This run uses the IHP SG13G2 PDK with a modified .lib file. The gates' delay, capacitance and power values were changed, so the results differ from those of the original IHP SG13G2. The other PDK files (.lef, .gds, wire RC) are unchanged.

$ cat src/rtl/collision_score_unit_pkg.sv
// Shared playfield geometry and game-state encodings for the flappy datapath blocks.
package flappy_pkg;

    localparam int SCREEN_WIDTH    = 640;
    localparam int PIPE_WIDTH      = 52;
    localparam int PIPE_GAP_HEIGHT = 100;
    localparam int PIPE_DISTANCE   = 220;
    localparam int GROUND_Y        = 400;
    localparam logic signed [31:0] INVALID = -32'sd1;

    typedef enum logic [1:0] {
        IDLE = 2'd0,
        PLAY = 2'd1,
        OVER = 2'd2
    } state_t;

endpackage

$ cat src/rtl/collision_score_unit_if.sv
// Bundle between the game core (master) and the collision/score unit (slave).
interface collision_score_unit_if;

    logic [1:0]         iState;
    logic signed [31:0] iBirdY;
    logic signed [31:0] iPipe1X;
    logic signed [31:0] iPipe2X;
    logic signed [31:0] iPipe3X;
    logic signed [31:0] iPipe1Y;
    logic signed [31:0] iPipe2Y;
    logic signed [31:0] iPipe3Y;
    logic               oCollision;
    logic               oScorePulse;
    logic [11:0]        oScore;
    logic [11:0]        oBestScore;

    modport master (
        output iState, iBirdY, iPipe1X, iPipe2X, iPipe3X, iPipe1Y, iPipe2Y, iPipe3Y,
        input  oCollision, oScorePulse, oScore, oBestScore
    );

    modport slave (
        input  iState, iBirdY, iPipe1X, iPipe2X, iPipe3X, iPipe1Y, iPipe2Y, iPipe3Y,
        output oCollision, oScorePulse, oScore, oBestScore
    );

endinterface

$ cat src/rtl/collision_score_unit_bcd_sat_adder.sv
// Combinational 3-digit BCD adder for a 0..3 increment, clamping the result at 999.
module bcd_sat_adder (
    input  logic [11:0] i_value,
    input  logic [1:0]  i_inc,
    output logic [11:0] o_sum
);

    logic [4:0] w_s0, w_s1, w_s2;
    logic [4:0] w_a0, w_a1, w_a2;
    logic       w_c0, w_c1, w_c2;
    logic [3:0] w_d0, w_d1, w_d2;

    assign w_s0 = {1'b0, i_value[3:0]} + {3'b000, i_inc};
    assign w_c0 = (w_s0 > 5'd9);
    assign w_a0 = w_s0 - 5'd10;
    assign w_d0 = w_c0 ? w_a0[3:0] : w_s0[3:0];

    assign w_s1 = {1'b0, i_value[7:4]} + {4'b0000, w_c0};
    assign w_c1 = (w_s1 > 5'd9);
    assign w_a1 = w_s1 - 5'd10;
    assign w_d1 = w_c1 ? w_a1[3:0] : w_s1[3:0];

    assign w_s2 = {1'b0, i_value[11:8]} + {4'b0000, w_c1};
    assign w_c2 = (w_s2 > 5'd9);
    assign w_a2 = w_s2 - 5'd10;
    assign w_d2 = w_c2 ? w_a2[3:0] : w_s2[3:0];

    // A carry out of the hundreds digit means the true sum passed 999.
    assign o_sum = w_c2 ? 12'h999 : {w_d2, w_d1, w_d0};

endmodule

$ cat src/rtl/collision_score_unit.sv
// Two-stage bird/pipe/boundary collision detector with BCD current and best score.
module collision_score_unit #(
    parameter int BIRD_X          = 160,
    parameter int BIRD_W          = 34,
    parameter int BIRD_H          = 24,
    parameter int PIPE_WIDTH      = flappy_pkg::PIPE_WIDTH,
    parameter int PIPE_GAP_HEIGHT = flappy_pkg::PIPE_GAP_HEIGHT,
    parameter int GROUND_Y        = flappy_pkg::GROUND_Y
) (
    input  logic                   iClock,
    input  logic                   iReset,
    collision_score_unit_if.slave  bus
);

    import flappy_pkg::*;

    logic               w_isIdle, w_isPlay, w_isOver;
    logic signed [31:0] w_pipeX [3];
    logic signed [31:0] w_pipeY [3];
    logic [2:0]         w_hit, w_pass, w_recycle;
    logic               w_anyHit;
    logic [1:0]         w_inc;
    logic [11:0]        w_scoreSum;

    logic               r_s1Play, r_boundary;
    logic               r_collision, r_scorePulse, r_wasOver;
    logic [2:0]         r_passed;
    logic [11:0]        r_score, r_best;

    assign w_isIdle = (state_t'(bus.iState) == IDLE);
    assign w_isPlay = (state_t'(bus.iState) == PLAY);
    assign w_isOver = bus.iState[1];

    assign w_pipeX[0] = bus.iPipe1X;
    assign w_pipeX[1] = bus.iPipe2X;
    assign w_pipeX[2] = bus.iPipe3X;
    assign w_pipeY[0] = bus.iPipe1Y;
    assign w_pipeY[1] = bus.iPipe2Y;
    assign w_pipeY[2] = bus.iPipe3Y;

    // Stage 1, per pipe: register the geometric terms; passed-flag gating happens in stage 2.
    for (genvar k = 0; k < 3; k++) begin : gPipe
        logic signed [31:0] w_pipeRight;
        logic               r_valid, r_hOverlap, r_vOutside, r_passGeom, r_recycle;

        assign w_pipeRight = w_pipeX[k] + PIPE_WIDTH;

        always_ff @(posedge iClock) begin
            if (iReset) begin
                r_valid    <= 1'b0;
                r_hOverlap <= 1'b0;
                r_vOutside <= 1'b0;
                r_passGeom <= 1'b0;
                r_recycle  <= 1'b0;
            end else begin
                r_valid    <= (w_pipeY[k] != INVALID);
                r_hOverlap <= (w_pipeX[k] < BIRD_X + BIRD_W) && (w_pipeRight > BIRD_X);
                r_vOutside <= (bus.iBirdY < w_pipeY[k]) ||
                              (bus.iBirdY + BIRD_H > w_pipeY[k] + PIPE_GAP_HEIGHT);
                r_passGeom <= (w_pipeRight <= BIRD_X);
                r_recycle  <= (w_pipeX[k] > BIRD_X + BIRD_W);
            end
        end

        assign w_hit[k]     = r_valid & r_hOverlap & r_vOutside;
        assign w_pass[k]    = r_valid & r_passGeom & ~r_passed[k];
        assign w_recycle[k] = r_recycle;
    end

    always_ff @(posedge iClock) begin
        if (iReset) begin
            r_s1Play   <= 1'b0;
            r_boundary <= 1'b0;
        end else begin
            r_s1Play   <= w_isPlay;
            r_boundary <= (bus.iBirdY < 0) || (bus.iBirdY + BIRD_H > GROUND_Y);
        end
    end

    assign w_anyHit = (|w_hit) | r_boundary;
    assign w_inc    = 2'(w_pass[0]) + 2'(w_pass[1]) + 2'(w_pass[2]);

    bcd_sat_adder uAdder (
        .i_value (r_score),
        .i_inc   (w_inc),
        .o_sum   (w_scoreSum)
    );

    // Stage 2: results only apply when the playing state held across both stages.
    always_ff @(posedge iClock) begin
        if (iReset) begin
            r_collision  <= 1'b0;
            r_scorePulse <= 1'b0;
            r_wasOver    <= 1'b0;
            r_passed     <= 3'b000;
            r_score      <= 12'h000;
            r_best       <= 12'h000;
        end else begin
            r_scorePulse <= 1'b0;
            r_wasOver    <= w_isOver;
            if (w_isIdle) begin
                r_collision <= 1'b0;
                r_passed    <= 3'b000;
                r_score     <= 12'h000;
            end else if (w_isOver) begin
                if (!r_wasOver && (r_score > r_best)) begin
                    r_best <= r_score;
                end
            end else if (r_s1Play && !r_collision) begin
                if (w_anyHit) begin
                    r_collision <= 1'b1;
                end else begin
                    r_passed     <= w_pass | (r_passed & ~w_recycle);
                    r_score      <= w_scoreSum;
                    r_scorePulse <= (w_inc != 2'd0);
                end
            end
        end
    end

    assign bus.oCollision  = r_collision;
    assign bus.oScorePulse = r_scorePulse;
    assign bus.oScore      = r_score;
    assign bus.oBestScore  = r_best;

endmodule

$ cat src/flat_wrapper.sv
// flat-port wrapper written by rule: the top's interface ports become plain ports
module collision_score_unit_flat import flappy_pkg::*;
#(
    parameter int BIRD_X          = 160,
    parameter int BIRD_W          = 34,
    parameter int BIRD_H          = 24,
    parameter int PIPE_WIDTH      = flappy_pkg::PIPE_WIDTH,
    parameter int PIPE_GAP_HEIGHT = flappy_pkg::PIPE_GAP_HEIGHT,
    parameter int GROUND_Y        = flappy_pkg::GROUND_Y
)
  (iClock, iReset, bus_iState, bus_iBirdY, bus_iPipe1X, bus_iPipe2X, bus_iPipe3X, bus_iPipe1Y, bus_iPipe2Y, bus_iPipe3Y, bus_oCollision, bus_oScorePulse, bus_oScore, bus_oBestScore);
  collision_score_unit_if bus_i ();
  input  logic iClock;
  input  logic iReset;
  input wire logic [$bits(bus_i.iState)-1:0] bus_iState;
  input wire logic [$bits(bus_i.iBirdY)-1:0] bus_iBirdY;
  input wire logic [$bits(bus_i.iPipe1X)-1:0] bus_iPipe1X;
  input wire logic [$bits(bus_i.iPipe2X)-1:0] bus_iPipe2X;
  input wire logic [$bits(bus_i.iPipe3X)-1:0] bus_iPipe3X;
  input wire logic [$bits(bus_i.iPipe1Y)-1:0] bus_iPipe1Y;
  input wire logic [$bits(bus_i.iPipe2Y)-1:0] bus_iPipe2Y;
  input wire logic [$bits(bus_i.iPipe3Y)-1:0] bus_iPipe3Y;
  output wire logic [$bits(bus_i.oCollision)-1:0] bus_oCollision;
  output wire logic [$bits(bus_i.oScorePulse)-1:0] bus_oScorePulse;
  output wire logic [$bits(bus_i.oScore)-1:0] bus_oScore;
  output wire logic [$bits(bus_i.oBestScore)-1:0] bus_oBestScore;
  assign bus_i.iState = bus_iState;
  assign bus_i.iBirdY = bus_iBirdY;
  assign bus_i.iPipe1X = bus_iPipe1X;
  assign bus_i.iPipe2X = bus_iPipe2X;
  assign bus_i.iPipe3X = bus_iPipe3X;
  assign bus_i.iPipe1Y = bus_iPipe1Y;
  assign bus_i.iPipe2Y = bus_iPipe2Y;
  assign bus_i.iPipe3Y = bus_iPipe3Y;
  assign bus_oCollision = bus_i.oCollision;
  assign bus_oScorePulse = bus_i.oScorePulse;
  assign bus_oScore = bus_i.oScore;
  assign bus_oBestScore = bus_i.oBestScore;
  collision_score_unit #(.BIRD_X(BIRD_X), .BIRD_W(BIRD_W), .BIRD_H(BIRD_H), .PIPE_WIDTH(PIPE_WIDTH), .PIPE_GAP_HEIGHT(PIPE_GAP_HEIGHT), .GROUND_Y(GROUND_Y)) u_core (.iClock(iClock), .iReset(iReset), .bus(bus_i));
endmodule
$ cat config.mk
export PLATFORM = ihp-sg13g2
export DESIGN_NAME = collision_score_unit_flat
export DESIGN_NICKNAME = d
export VERILOG_FILES = /design/src/rtl/collision_score_unit_pkg.sv /design/src/rtl/collision_score_unit_if.sv /design/src/rtl/collision_score_unit_bcd_sat_adder.sv /design/src/rtl/collision_score_unit.sv /design/src/flat_wrapper.sv
export SDC_FILE = /design/constraint.sdc
export NUM_CORES = 1
export LEC_CHECK = 0
export BUFFER_PORTS_ARGS = -buffer_cell sg13g2_buf_2
export CAP_MARGIN = 20
export CORE_ASPECT_RATIO = 1.4
export CORE_MARGIN = 22
export CORE_UTILIZATION = 61
export DETAILED_ROUTE_END_ITERATION = 6
export LIB_FILES = /design/modified/sg13g2_stdcell_typ_1p20V_25C.lib
export PLACE_DENSITY = 0.84
export SLEW_MARGIN = 20
export SYNTH_ARGS = -nofsm -noshare
export SYNTH_HDL_FRONTEND = slang
export SYNTH_SLANG_ARGS = --single-unit
$ cat constraint.sdc
create_clock -name iClock -period 2.25 [get_ports iClock]
set_input_delay 0.45 -clock iClock [delete_from_list [all_inputs] [get_ports iClock]]
set_output_delay 0.45 -clock iClock [all_outputs]
set_load 0.005 [all_outputs]
$ cat ihp-sg13g2_excerpts/config.mk
# Excerpt of ihp-sg13g2/config.mk
# The design's config.mk overrides what is set with ?=.
export DONT_USE_CELLS += \
sg13g2_lgcp_1 \
sg13g2_sighold \
sg13g2_slgcp_1 \
sg13g2_dfrbp_2
export CORE_MARGIN ?= 17.5
export PLACE_DENSITY ?= 0.65
export MIN_ROUTING_LAYER    ?= Metal2
export MAX_ROUTING_LAYER    ?= Metal5
$ cat ihp-sg13g2_excerpts/tech.lef
# Excerpt of ihp-sg13g2/lef/sg13g2_tech.lef
LAYER Metal2
  TYPE ROUTING ;
  DIRECTION VERTICAL ;
  PITCH 0.48 ;
  WIDTH 0.20 ;
END Metal2
LAYER Metal3
  TYPE ROUTING ;
  DIRECTION HORIZONTAL ;
  PITCH 0.42 ;
  WIDTH 0.20 ;
END Metal3
LAYER Metal4
  TYPE ROUTING ;
  DIRECTION VERTICAL ;
  PITCH 0.48 ;
  WIDTH 0.20 ;
END Metal4
LAYER Metal5
  TYPE ROUTING ;
  DIRECTION HORIZONTAL ;
  PITCH 0.42 ;
  WIDTH 0.20 ;
END Metal5
# Excerpt of ihp-sg13g2/lef/sg13g2_stdcell.lef
SITE CoreSite
  CLASS CORE ;
  SIZE 0.48 BY 3.78 ;
END CoreSite
$ cat ihp-sg13g2_excerpts/setRC.tcl
# Excerpt of ihp-sg13g2/setRC.tcl
# kohm/um and pF/um, for estimates until the routed wires are extracted.
set_layer_rc -layer Metal2 -resistance 2.53519E-03 -capacitance 1.69121E-04
set_layer_rc -layer Metal3 -resistance 1.54329E-03 -capacitance 1.82832E-04
set_layer_rc -layer Metal4 -resistance 6.31424E-04 -capacitance 1.66454E-04
set_layer_rc -layer Metal5 -resistance 6.84051E-04 -capacitance 8.57431E-05
set_wire_rc -signal -resistance 2.07259E-03 -capacitance 1.73072E-04
set_wire_rc -clock -resistance 2.48603E-03 -capacitance 1.44812E-04
$ cat ihp-sg13g2_excerpts/modified/cells.lib
/* Modified .lib (not the original IHP SG13G2 values) */
/* Excerpt of the modified library that the flow read. Cells: for some kinds of gate, the type with
   the most instances after synthesis of run 1. It also covers part of the worst setup path after
   layout of run 1. Delay tables are given for some arcs of that path, cut to the rows and columns
   near its slews and loads. Where several tables fit an arc's edges, the slowest sets its delay;
   tables that set no delay on this path are left out. Further tables are examples, with their first
   few index points only. Other cells, attributes and tables are omitted. */
/* /design/modified/sg13g2_stdcell_typ_1p20V_25C.lib (modified) */
library (sg13g2_stdcell_typ_1p20V_25C) {
  delay_model : table_lookup;
  capacitive_load_unit (1,pf);
  leakage_power_unit : "1pW";
  time_unit : "1ns";
  voltage_unit : "1V";
  nom_voltage : 1.2;
  power_lut_template (POWER_7x7ds1) {
    variable_1 : input_transition_time;
    variable_2 : total_output_net_capacitance;
  }
  lu_table_template (TIMING_DELAY_7x7ds1) {
    variable_1 : input_net_transition;
    variable_2 : total_output_net_capacitance;
  }
  power_lut_template (passive_POWER_7x1ds1) {
    variable_1 : input_transition_time;
  }
  cell (sg13g2_a21o_1) {
    area : 12.7008;
    pin (X) {
      direction : "output";
      function : "((A1*A2)+B1)";
      timing () {
        related_pin : "A2";
        timing_sense : positive_unate;
        timing_type : combinational;
        when : "!B1";
        cell_rise (TIMING_DELAY_7x7ds1) {
          index_1 ("0.0186, 0.0966");
          index_2 ("0.001, 0.0234");
          values ( \
            "0.074528, 0.136645", \
            "0.103762, 0.166251" \
          );
        }
      }
    }
    pin (A1) {
      direction : "input";
      capacitance : 0.00361438;
    }
    pin (A2) {
      direction : "input";
      capacitance : 0.00373376;
    }
    pin (B1) {
      direction : "input";
      capacitance : 0.00350007;
    }
  }
  cell (sg13g2_a21oi_1) {
    area : 9.072;
    cell_leakage_power : 81.2787;
    pin (Y) {
      direction : "output";
      function : "!((A1*A2)+B1)";
    }
    pin (A1) {
      direction : "input";
      capacitance : 0.00400851;
    }
    pin (A2) {
      direction : "input";
      capacitance : 0.00405582;
    }
    pin (B1) {
      direction : "input";
      capacitance : 0.00382813;
    }
  }
  cell (sg13g2_and2_1) {
    area : 9.072;
    cell_leakage_power : 63.3006;
    pin (X) {
      direction : "output";
      function : "(A*B)";
    }
    pin (A) {
      direction : "input";
      capacitance : 0.00330533;
    }
    pin (B) {
      direction : "input";
      capacitance : 0.00329696;
    }
  }
  cell (sg13g2_and4_1) {
    area : 14.5152;
    pin (X) {
      direction : "output";
      function : "(A*B*C*D)";
      timing () {
        related_pin : "A";
        timing_sense : positive_unate;
        timing_type : combinational;
        cell_rise (TIMING_DELAY_7x7ds1) {
          index_1 ("0.174, 0.3294");
          index_2 ("0.001, 0.0234, 0.039");
          values ( \
            "0.101055, 0.151737, 0.179211", \
            "0.123307, 0.175198, 0.20281" \
          );
        }
      }
    }
    pin (A) {
      direction : "input";
      capacitance : 0.0030807;
    }
    pin (B) {
      direction : "input";
      capacitance : 0.00324453;
    }
    pin (C) {
      direction : "input";
      capacitance : 0.00323855;
    }
    pin (D) {
      direction : "input";
      capacitance : 0.00324889;
    }
  }
  cell (sg13g2_buf_1) {
    area : 7.2576;
    cell_leakage_power : 51.849;
    pin (X) {
      direction : "output";
      function : "A";
    }
    pin (A) {
      direction : "input";
      capacitance : 0.00248973;
    }
  }
  cell (sg13g2_buf_2) {
    area : 9.072;
    pin (X) {
      direction : "output";
      function : "A";
      timing () {
        related_pin : "A";
        timing_sense : positive_unate;
        timing_type : combinational;
        cell_rise (TIMING_DELAY_7x7ds1) {
          index_1 ("0.0186, 0.0966");
          index_2 ("0.001, 0.0468");
          values ( \
            "0.0358837, 0.0807693", \
            "0.0598454, 0.105423" \
          );
        }
      }
    }
    pin (A) {
      direction : "input";
      capacitance : 0.00288119;
    }
  }
  cell (sg13g2_dfrbpq_1) {
    area : 48.9888;
    cell_leakage_power : 367.572;
    pin (Q) {
      direction : "output";
      function : "IQ";
      timing () {
        related_pin : "CLK";
        timing_sense : non_unate;
        timing_type : rising_edge;
        cell_rise (TIMING_DELAY_7x7ds1) {
          index_1 ("0.0186, 0.0966");
          index_2 ("0.001, 0.0234");
          values ( \
            "0.123486, 0.175029", \
            "0.153168, 0.205165" \
          );
        }
      }
    }
    pin (CLK) {
      direction : "input";
      capacitance : 0.00354519;
      internal_power () {
        rise_power (passive_POWER_7x1ds1) {
          index_1 ("0.0186, 0.0966");
          values ( \
            "0.0119305, 0.0115133" \
          );
        }
      }
    }
    pin (D) {
      direction : "input";
      capacitance : 0.00181711;
    }
    pin (RESET_B) {
      direction : "input";
      capacitance : 0.00651092;
    }
    ff (IQ,IQN) {
      clear : "RESET_B'";
      clocked_on : "CLK";
      next_state : "D";
    }
  }
  cell (sg13g2_inv_1) {
    area : 5.4432;
    cell_leakage_power : 23.3112;
    pin (Y) {
      direction : "output";
      function : "!(A)";
      timing () {
        related_pin : "A";
        timing_sense : negative_unate;
        timing_type : combinational;
        cell_rise (TIMING_DELAY_7x7ds1) {
          index_1 ("0.0186, 0.0966, 0.174");
          index_2 ("0.001, 0.0234, 0.039");
          values ( \
            "0.01748, 0.0721624, 0.108916", \
            "0.0338584, 0.108272, 0.146491", \
            "0.0420404, 0.136876, 0.179551" \
          );
        }
      }
    }
    pin (A) {
      direction : "input";
      capacitance : 0.00367034;
    }
  }
  cell (sg13g2_mux2_1) {
    area : 18.144;
    cell_leakage_power : 108.389;
    pin (X) {
      direction : "output";
      function : "(!S*A0)+(S*A1)";
      timing () {
        related_pin : "A0";
        timing_sense : positive_unate;
        timing_type : combinational;
        cell_rise (TIMING_DELAY_7x7ds1) {
          index_1 ("0.0186, 0.0966, 0.174");
          index_2 ("0.001, 0.0234, 0.039");
          values ( \
            "0.0544337, 0.103091, 0.133675", \
            "0.0789026, 0.127789, 0.15844", \
            "0.0955535, 0.145055, 0.175805" \
          );
        }
      }
    }
    pin (A0) {
      direction : "input";
      capacitance : 0.00364252;
    }
    pin (A1) {
      direction : "input";
      capacitance : 0.00377884;
    }
    pin (S) {
      direction : "input";
      capacitance : 0.00661591;
    }
  }
  cell (sg13g2_nand2_1) {
    area : 7.2576;
    cell_leakage_power : 47.1224;
    pin (Y) {
      direction : "output";
      function : "!(A*B)";
    }
    pin (A) {
      direction : "input";
      capacitance : 0.00415574;
    }
    pin (B) {
      direction : "input";
      capacitance : 0.00428849;
    }
  }
  cell (sg13g2_nand3_1) {
    area : 9.072;
    pin (Y) {
      direction : "output";
      function : "!(A*B*C)";
      timing () {
        related_pin : "C";
        timing_sense : negative_unate;
        timing_type : combinational;
        cell_fall (TIMING_DELAY_7x7ds1) {
          index_1 ("0.0186, 0.0966, 0.174");
          index_2 ("0.0234, 0.039");
          values ( \
            "0.102032, 0.151285", \
            "0.118594, 0.168111", \
            "0.132597, 0.182766" \
          );
        }
      }
    }
    pin (A) {
      direction : "input";
      capacitance : 0.00414687;
    }
    pin (B) {
      direction : "input";
      capacitance : 0.00433367;
    }
    pin (C) {
      direction : "input";
      capacitance : 0.00429;
    }
  }
  cell (sg13g2_nor2_1) {
    area : 7.2576;
    cell_leakage_power : 47.2664;
    pin (Y) {
      direction : "output";
      function : "!(A+B)";
    }
    pin (A) {
      direction : "input";
      capacitance : 0.00383126;
    }
    pin (B) {
      direction : "input";
      capacitance : 0.00367802;
    }
  }
  cell (sg13g2_nor4_2) {
    area : 21.7728;
    pin (Y) {
      direction : "output";
      function : "!(A+B+C+D)";
      timing () {
        related_pin : "A";
        timing_sense : negative_unate;
        timing_type : combinational;
        cell_rise (TIMING_DELAY_7x7ds1) {
          index_1 ("0.0966, 0.174, 0.3294");
          index_2 ("0.001, 0.0468, 0.078");
          values ( \
            "0.127094, 0.383272, 0.555361", \
            "0.142582, 0.401438, 0.573723", \
            "0.163621, 0.433356, 0.606204" \
          );
        }
      }
    }
    pin (A) {
      direction : "input";
      capacitance : 0.00725619;
    }
    pin (B) {
      direction : "input";
      capacitance : 0.00720362;
    }
    pin (C) {
      direction : "input";
      capacitance : 0.0071468;
    }
    pin (D) {
      direction : "input";
      capacitance : 0.0069728;
    }
  }
  cell (sg13g2_o21ai_1) {
    area : 9.072;
    cell_leakage_power : 68.3856;
    pin (Y) {
      direction : "output";
      function : "!((A1+A2)*B1)";
      timing () {
        related_pin : "A1";
        timing_sense : negative_unate;
        timing_type : combinational;
        cell_fall (TIMING_DELAY_7x7ds1) {
          index_1 ("0.174, 0.3294");
          index_2 ("0.001, 0.0234");
          values ( \
            "0.0790997, 0.181542", \
            "0.0980936, 0.224003" \
          );
        }
      }
      internal_power () {
        related_pin : "B1";
        rise_power (POWER_7x7ds1) {
          index_1 ("0.0186, 0.0966, 0.174");
          index_2 ("0.001, 0.0234");
          values ( \
            "0.00189875, 0.00247455", \
            "0.0017268, 0.00220992", \
            "0.00189305, 0.00204774" \
          );
        }
      }
    }
    pin (A1) {
      direction : "input";
      capacitance : 0.00397843;
    }
    pin (A2) {
      direction : "input";
      capacitance : 0.00394191;
    }
    pin (B1) {
      direction : "input";
      capacitance : 0.00378736;
    }
  }
  cell (sg13g2_or2_1) {
    area : 9.072;
    cell_leakage_power : 87.3202;
    pin (X) {
      direction : "output";
      function : "(A+B)";
    }
    pin (A) {
      direction : "input";
      capacitance : 0.00348094;
    }
    pin (B) {
      direction : "input";
      capacitance : 0.00323894;
    }
  }
  cell (sg13g2_or4_1) {
    area : 14.5152;
    pin (X) {
      direction : "output";
      function : "(A+B+C+D)";
      timing () {
        related_pin : "B";
        timing_sense : positive_unate;
        timing_type : combinational;
        cell_fall (TIMING_DELAY_7x7ds1) {
          index_1 ("0.0186, 0.0966");
          index_2 ("0.001, 0.0234");
          values ( \
            "0.116048, 0.171685", \
            "0.133025, 0.188762" \
          );
        }
      }
    }
    pin (A) {
      direction : "input";
      capacitance : 0.00364887;
    }
    pin (B) {
      direction : "input";
      capacitance : 0.00352098;
    }
    pin (C) {
      direction : "input";
      capacitance : 0.00347479;
    }
    pin (D) {
      direction : "input";
      capacitance : 0.00335903;
    }
  }
  cell (sg13g2_tiehi) {
    area : 7.2576;
    cell_leakage_power : 25.5491;
    pin (L_HI) {
      direction : "output";
      function : "1";
    }
  }
  cell (sg13g2_xnor2_1) {
    area : 14.5152;
    cell_leakage_power : 74.0115;
    pin (Y) {
      direction : "output";
      function : "!(A^B)";
      internal_power () {
        related_pin : "B";
        rise_power (POWER_7x7ds1) {
          index_1 ("0.0186, 0.0966");
          index_2 ("0.001, 0.0234, 0.039");
          values ( \
            "0.0132047, 0.0131499, 0.0128503", \
            "0.012645, 0.0129067, 0.0128431" \
          );
        }
      }
    }
    pin (A) {
      direction : "input";
      capacitance : 0.00770185;
    }
    pin (B) {
      direction : "input";
      capacitance : 0.00697098;
    }
  }
  cell (sg13g2_xor2_1) {
    area : 14.5152;
    pin (X) {
      direction : "output";
      function : "(A^B)";
      timing () {
        related_pin : "B";
        timing_sense : positive_unate;
        timing_type : combinational;
        when : "!A";
        cell_rise (TIMING_DELAY_7x7ds1) {
          index_1 ("0.0966, 0.174, 0.3294");
          index_2 ("0.0234, 0.039");
          values ( \
            "0.198942, 0.274226", \
            "0.216891, 0.292165", \
            "0.243567, 0.319021" \
          );
        }
      }
    }
    pin (A) {
      direction : "input";
      capacitance : 0.00787102;
    }
    pin (B) {
      direction : "input";
      capacitance : 0.00703579;
    }
  }
}
(results with the modified .lib)
# == The excerpt's cells in the synthesized netlist of run 1 ==
# synth_cells_by_type
lib_cell,count,area_um2
nand2_1,184,1335.4
o21ai_1,183,1660.2
a21oi_1,166,1506.0
buf_1,153,1110.4
nor2_1,141,1023.3
nand3_1,107,970.7
inv_1,107,582.4
xnor2_1,106,1538.6
dfrbpq_1,47,2302.5
a21o_1,47,596.9
buf_2,47,426.4
and2_1,42,381.0
xor2_1,35,508.0
or2_1,32,290.3
and4_1,21,304.8
nor4_2,16,348.4
mux2_1,14,254.0
or4_1,13,188.7
tiehi,1,7.3
other types (18),600,6867.1
all cells,2062,22202.4

# == Worst setup path after layout of run 1, arc by arc ==
# With extracted wires. A load is pins plus wire; the timer also models wire resistance, so a delay can differ from the table's value at that load.
# layout_launch
path_type,in2reg
port_arrival_ns,0.4500
# layout_path_arcs
lib_cell,arc,edge_in_out,input_wire_delay_ns,input_slew_ns,fanout,load_cap_pF,cell_delay_ns
buf_2,A -> X,rise -> rise,0.0000,0.0001,8,0.0462,0.0740
nand3_1,C -> Y,rise -> fall,0.0005,0.0650,5,0.0354,0.1496
or2_1,B -> X,fall -> fall,0.0007,0.1616,8,0.0615,0.1857
nor4_2,A -> Y,fall -> rise,0.0010,0.1273,2,0.0188,0.2331
xor2_1,B -> X,rise -> rise,0.0003,0.1985,5,0.0352,0.2780
o21ai_1,A1 -> Y,rise -> fall,0.0005,0.2624,2,0.0096,0.1342
nor4_1,A -> Y,fall -> rise,0.0001,0.0874,2,0.0133,0.2650
and4_1,A -> X,rise -> rise,0.0003,0.2543,1,0.0059,0.1237
a21o_1,A2 -> X,rise -> rise,0.0000,0.0322,1,0.0068,0.0956
a221oi_1,B1 -> Y,rise -> fall,0.0001,0.0412,1,0.0048,0.0630
or4_1,B -> X,fall -> fall,0.0000,0.0736,1,0.0025,0.1318
# layout_path_end
t_arrival_ns,2.1871
t_required_ns,2.2676
path_slack_ns,0.0804

(results with the modified .lib)
==> results of run 1 <==
==> worst max-delay path: cells and delay by family <==
| kind | cells | cell delay, ns |
|---|---|---|
| and+or+nand+nor | 6 | 1.08 |
| AOI/OAI and AO/OA | 3 | 0.29 |
| buffers and inverters | 1 | 0.07 |
| xor gates and xnor gates | 1 | 0.28 |
==> state kept, by name (all words and copies together), names as in the netlist <==
register,count
u_core.r_wasOver,1
u_core.gPipe.r_recycle,3
u_core.r_s1Play,1
u_core.r_boundary,1
u_core.r_passed,3
u_core.bus.oCollision,1
u_core.gPipe.r_hOverlap,3
u_core.gPipe.r_passGeom,3
u_core.bus.oBestScore,12
u_core.bus.oScore,12
u_core.gPipe.r_valid,3
u_core.gPipe.r_vOutside,3
u_core.bus.oScorePulse,1
==> kinds of logic after synthesis <==
group / count (synthesis)
AND/OR/NAND/NOR: 992
XOR/XNOR: 141
multiplexers: 14
AO/OA/AOI/OAI: 514
buffers and inverters: 353
other: 1
flip-flops: 47
==> power by group <==
| group | internal, mW | switching, mW | total [mW] |
|---|---|---|---|
| Sequential | 1.25 | 0.00712 | 1.25 |
| Clock | 0.500 | 0.242 | 0.742 |
| Combinational | 0.766 | 0.903 | 1.67 |
==> stage by stage <==
step                      hold slack (ns)  area [um^2]  setup slack [ns]
after global routing               0.2571        23960           0.01585
after CTS                          0.2403        23960            0.1581
after floorplan                    0.2331        22540            0.3427
after detailed placement           0.2350        23740           0.04099
after global placement             0.2335        23740           0.07471
final                              0.2392        23960           0.08042
==> how the worst max path moves through the flow <==
stage,startpoint,to,slack (ns),depth (start not counted)
after floorplan,bus_iBirdY[11],u_core.gPipe[2].r_vOutside$_SDFF_PP0_,0.34,16
after CTS,bus_iBirdY[13],u_core.gPipe[2].r_vOutside$_SDFF_PP0_,0.16,12
after detailed placement,bus_iBirdY[13],u_core.gPipe[2].r_vOutside$_SDFF_PP0_,0.04,11
after global routing,bus_iBirdY[13],u_core.gPipe[2].r_vOutside$_SDFF_PP0_,0.02,12
after global placement,bus_iBirdY[13],u_core.gPipe[0].r_vOutside$_SDFF_PP0_,0.07,12
final,bus_iBirdY[13],u_core.gPipe[2].r_vOutside$_SDFF_PP0_,0.08,11
==> per-layer routing <==
layer | vias up | track usage [%] | routed length, um
Metal5 | - | 0 | 193
Metal4 | 27 | 3.368 | 10210
Metal3 | 1330 | 20.62 | 25750
Metal2 | 7413 | 39.11 | 30190
Metal1 | 7724 | - | -
==> final cells by class <==
cell class	count	area share [%]
timing repair buffer	425	14.96
clock inverter	1	0.02272
clock buffer	9	0.8861
tie	47	1.424
inverter	112	2.583
sequential	47	9.611
multi-input combinational	1661	70.52
==> cell usage in the layout (no fill, tap or decap), types with 60 or more instances in the layout <==
cell      count
nor2_1      141
nand2b_1     84
nand3_1     107
nor3_1       99
o21ai_1     183
xnor2_1     106
buf_1       161
nand2_1     184
buf_2       262
a21oi_1     166
nor4_1       60
nand4_1      80
inv_1       108
==> results.json, run 1 <==
{
  "ys_warn_count": 1,
  "p_per_area_nw_per_um2": 153.0,
  "die_x_um": 205.2,
  "synth_comb_area_leader": "simple AND/OR/NAND/NOR gates",
  "clk_pin_slew_worst_paths_ns": 0.02,
  "grt_max_degree": 9,
  "p_leak_nw": 397.6,
  "path_class": "primary input to flop",
  "hp-start": "u_core.bus.oBestScore[0]$_SDFFE_PP0P_",
  "num-fill-cells": 2069,
  "finalNonFillerCells": 2302,
  "grt_pass1_vias": 14680,
  "fmax_ghz": 0.4609,
  "multi_input_area_um2": 16890,
  "num_rows": 59,
  "r2r-end": "u_core.bus.oScore[8]$_SDFFE_PP0P_",
  "syn_area_um2": 22200,
  "yosys.area_share.simple_pct": 42.01,
  "maxSlewViolCount": 0,
  "postRouteAntennaNets": 0,
  "worstRegToRegCells": 12,
  "slew-limit-headroom_pct": 81.37,
  "io_buffers": 253,
  "clock_path_buffers": 2,
  "synth_seq_cells": 47,
  "drcViolationCount": 0,
  "drv_fanout": 0,
  "synth_common_cells": "nand2_1, o21ai_1, a21oi_1, buf_1, nor2_1",
  "synth-compound-area-share_pct": 23.71,
  "h-tree-depth": 3,
  "whs_path_depth": 2,
  "cts_tree": "done",
  "slowest_delay_ns": 0.28,
  "worst_slew_pin_slew_ns": 0.4671,
  "routabilityCongestion": 0.5967,
  "crit_chain": "buf_2 -> nand3_1 -> or2_1 -> nor4_2 -> xor2_1 -> o21ai_1 -> nor4_1 -> and4_1 -> a21o_1 -> a221oi_1 -> or4_1",
  "cts-root-buf": "buf_8",
  "status": "finished, final reports clean",
  "hpwl_um": 57750,
  "worstHoldEndpoint": "u_core.bus.oBestScore[0]$_SDFFE_PP0P_",
  "seq_area_um2": 2302,
  "hold_class": "flop to flop",
  "post_drt_wl_per_cell_um": 28.82,
  "yosysTopAreaCell": "dfrbpq_1",
  "initial_utilization_pct": 61.92,
  "max_cap_violations": 0,
  "clock_skew_ns": 0.004528,
  "overflow": 0,
  "core_area_um2": 35860,
  "cts_made_buffers": 9,
  "drive_gt1_share_pct": 13.34,
  "n_antenna_cell": 0,
  "cts_repair_resize_count": 0,
  "grt_pass1_wl_um": 98830,
  "hold_viol_final": 0,
  "start_kind": "primary input",
  "total_power_mw": 3.665,
  "cts_hold_buf": 0,
  "synthDistinctLibCells": 37,
  "vias_per_cell": 7.165,
  "avgSynthCellArea_um2": 10.77,
  "final_nets": 2531,
  "cts_setup_buffers": 0,
  "io_pins": 254,
  "synth_area_leaders": "dfrbpq_1, o21ai_1, xnor2_1",
  "critPathSlowestCell": "xor2_1",
  "rr_startpoint": "u_core.gPipe[2].r_valid$_SDFF_PP0_",
  "drt_iter0_markers": 1644,
  "dpl.cell_count": 2292,
  "arrival_ns": 2.19,
  "grt.total_usage_pct": 15.16,
  "cp_max_fo": 8,
  "routed_wl_um": 66340,
  "antenna_found_initial": 0,
  "netlist_instances": 2062,
  "nWellTaps": 0,
  "yosysTopAreaCellShare_pct": 10.37,
  "yosys.cell_count.top_type": "nand2_1",
  "clk_latency_ns": 0.11,
  "synthMuxAreaShare_pct": 1.144,
  "finalSetupViolCount": 0,
  "grt_setup_unrepaired": "false",
  "dr_total_vias": 16490,
  "synthToLayoutAreaGrowth_pct": 7.893,
  "min_period_over_period_pct": 96.43,
  "synthFlopType": "dfrbpq_1",
  "fp.dieH_um": 269.7,
  "vdd_drop_max_mv": 4.645,
  "setup_tns_ns": 0,
  "end_kind": "flop",
  "dr.pass1.iters": 5,
  "final_util_pct": 66.81,
  "fp.dieArea_um2": 55360,
  "period_needed_ns": 2.170,
  "cts.sinks": 47,
  "r2r_slack_ns": 0.36,
  "synth_xor_area_share_pct": 9.218,
  "ys_seq_area_share_pct": 10.37,
  "cp.required_ns": 2.27
}
Power figures use the tool's default switching activity.
==> run 2: changes to the inputs <==
ABC_AREA = 1   (was unset)
CORE_UTILIZATION = 59   (was 61)
(results with the modified .lib)
==> results.json, run 2 <==
{
  "status": "finished, final reports clean",
  "io_buffers": 253,
  "io_pins": 254,
  "yosysTopAreaCell": "nand2_1",
  "p_leak_nw": 322.6,
  "fp.dieArea_um2": 47850,
  "grt_pass1_wl_um": 76160,
  "synth_xor_area_share_pct": 2.917,
  "worst_slew_pin_slew_ns": 0.3210,
  "yosys.cell_count.top_type": "nand2_1",
  "postRouteAntennaNets": 0,
  "yosys.area_share.simple_pct": 58.89,
  "fp.dieH_um": 250.2,
  "final_cell_mix": "nand2_1, inv_1, buf_2",
  "routed_wl_um": 50050,
  "synth_area_leaders": "nand2_1, dfrbpq_1, inv_1",
  "vias_per_cell": 5.919,
  "sw_frac_of_total_pct": 29.00,
  "antenna_found_initial": 0,
  "cts.sinks": 47,
  "fin_area_um2": 20320,
  "post_drt_wl_per_cell_um": 22.33,
  "hpwl_um": 44880,
  "overflow": 0,
  "h-tree-depth": 3,
  "p_clk_share_pct": 21.4,
  "max_cap_violations": 0,
  "arrival_ns": 2.17,
  "slowest_delay_ns": 0.14,
  "ys_warn_count": 1,
  "synth_seq_cells": 47,
  "grt_setup_unrepaired": "false",
  "end_kind": "flop",
  "dr_total_vias": 13260,
  "cts_made_buffers": 9,
  "avgSynthCellArea_um2": 9.071,
  "clock_path_buffers": 2,
  "dr.pass1.iters": 5,
  "num-fill-cells": 1748,
  "core_area_um2": 29980,
  "ys_seq_area_share_pct": 12.85,
  "grt_max_degree": 9,
  "synthDistinctLibCells": 35,
  "whs_path_depth": 2,
  "slew-limit-headroom_pct": 87.20,
  "drt_iter0_markers": 1154,
  "yosysTopAreaCellShare_pct": 27.39,
  "cp_max_fo": 5,
  "final_nets": 2470,
  "synth_comb_area_leader": "simple AND/OR/NAND/NOR gates",
  "critPathSlowestCell": "nand4_1",
  "clk_pin_slew_worst_paths_ns": 0.02,
  "num_rows": 54,
  "p_switching_mw": 0.9860,
  "setup_slack_ns": 0.1039,
  "place_ws_ns": 0.01384,
  "critical-path-top-delay-family": "simple AND/OR/NAND/NOR gates",
  "hold_slack_ns": 0.2260,
  "syn_area_um2": 17920,
  "drv_fanout": 0,
  "grt.total_usage_pct": 13.67,
  "routabilityCongestion": 0.5975,
  "hold_class": "flop to flop",
  "netlist_instances": 1975,
  "maxSlewViolCount": 0,
  "dpl.cell_count": 2229,
  "path_buf_inv": 11,
  "fmax_ghz": 0.4660,
  "vdd_drop_max_mv": 6.020,
  "synthFlopType": "dfrbpq_1",
  "synthMuxAreaShare_pct": 0,
  "p_int_mw": 2.413,
  "p_per_area_nw_per_um2": 167.3,
  "cts_hold_buf": 0,
  "die_x_um": 191.3,
  "final_common_cell": "nand2_1",
  "cts_tree": "done",
  "nWellTaps": 0,
  "drive_gt1_share_pct": 14.41,
  "worstSetupPathDepth": 30,
  "synth_common_cells": "nand2_1, inv_1, nand3_1, o21ai_1, nand2b_1",
  "initial_utilization_pct": 59.76,
  "setup_tns_ns": 0,
  "n_antenna_cell": 0,
  "period_needed_ns": 2.146,
  "clk_latency_ns": 0.11,
  "cp.required_ns": 2.27,
  "finalNonFillerCells": 2241,
  "finalSetupViolCount": 0,
  "crit_top_cell": "nand4_1",
  "min_period_over_period_pct": 95.38,
  "seq_power_share_pct": 37.2,
  "synth-compound-area-share_pct": 8.588,
  "start_kind": "primary input",
  "combPwrFrac_pct": 41.4,
  "worstRegToRegCells": 20,
  "place_area_um2": 20080,
  "path_class": "primary input to flop",
  "grt_pass1_vias": 11940,
  "drcViolationCount": 0,
  "hold_viol_final": 0,
  "clock_skew_ns": 0.001563,
  "synthToLayoutAreaGrowth_pct": 13.45,
  "cts-root-buf": "buf_8"
}
==> run 2: cell count changes after synthesis, moves of 33 or more <==
| cell | before | now |
|---|---|---|
| and2_1 | 42 | 5 |
| inv_1 | 107 | 371 |
| nand3b_1 | 16 | 49 |
| buf_1 | 153 | 53 |
| a22oi_1 | 58 | 0 |
| nor2_1 | 141 | 44 |
| xnor2_1 | 106 | 31 |
| a221oi_1 | 58 | 3 |
| nor3_1 | 99 | 25 |
| nand3_1 | 107 | 195 |
| o21ai_1 | 183 | 121 |
| nor2b_1 | 42 | 2 |
| nand2_1 | 184 | 676 |
| a21oi_1 | 166 | 6 |
==> run 2: logic make-up after synthesis <==
family	after synthesis
and+or+nand+nor	1252
buffers and inverters	482
AOI/OAI and AO/OA	157
DFF	47
xor gates and xnor gates	36
other	1
==> run 2: layer usage <==
| layer | wire length, um | global-route usage, % |
|---|---|---|
| Metal2 | 24220 | 37.46 |
| Metal3 | 19140 | 17.87 |
| Metal4 | 6636 | 1.897 |
| Metal5 | 53 | 0 |
==> run 2: tightest hold or removal path, stage by stage (launching register included) <==
cell and delay, ns:
dfrbpq_1 0.14, nand3_1 0.02, o21ai_1 0.04
==> run 2: stage by stage <==
step / power [mW] / util (%)
floorplan: 2.257 / -
global placement: 2.631 / 66.97
detailed placement: 2.654 / 66.97
CTS: 3.390 / 67.70
global route: 3.555 / 67.79
finish: 3.400 / 67.79
==> run 2: path summary, 6_finish.rpt <==
check,start,end,slack [ns]
worst max register to register,u_core.r_passed[0]$_SDFFE_PP0P_,u_core.bus.oScore[11]$_SDFFE_PP0P_,0.56
worst max-delay path,bus_iBirdY[3],u_core.gPipe[2].r_vOutside$_SDFF_PP0_,0.10
worst min register to register,u_core.r_passed[0]$_SDFFE_PP0P_,u_core.r_passed[0]$_SDFFE_PP0P_,0.23
worst min-delay path,u_core.r_passed[0]$_SDFFE_PP0P_,u_core.r_passed[0]$_SDFFE_PP0P_,0.23
==> run 2: repair_timing <==
action,in CTS,in global routing
setup buffers,0,2
setup endpoints to repair,0,2
resized for setup,0,1
==> run 2: cell type report <==
| cell class | instances | area (um^2) | area share (%) |
|---|---|---|---|
| clock inverters | 1 | 5.443 | 0.02678 |
| tie cells | 47 | 341.1 | 1.678 |
| flip-flops and latches | 47 | 2302 | 11.33 |
| repair buffers | 292 | 2586 | 12.72 |
| inverters | 400 | 2259 | 11.11 |
| multi-input cells | 1445 | 12620 | 62.09 |
| clock buffers | 9 | 212.3 | 1.044 |
==> run 2: power by group through the flow <==
stage,Sequential (mW),Clock (mW),Combinational [mW]
2_1_floorplan,1.27,0,0.989
3_3_place_gp,1.27,0,1.36
3_5_place_dp,1.27,0,1.38
4_1_cts,1.26,0.740,1.39
5_1_grt,1.26,0.773,1.52
6_report,1.26,0.729,1.41
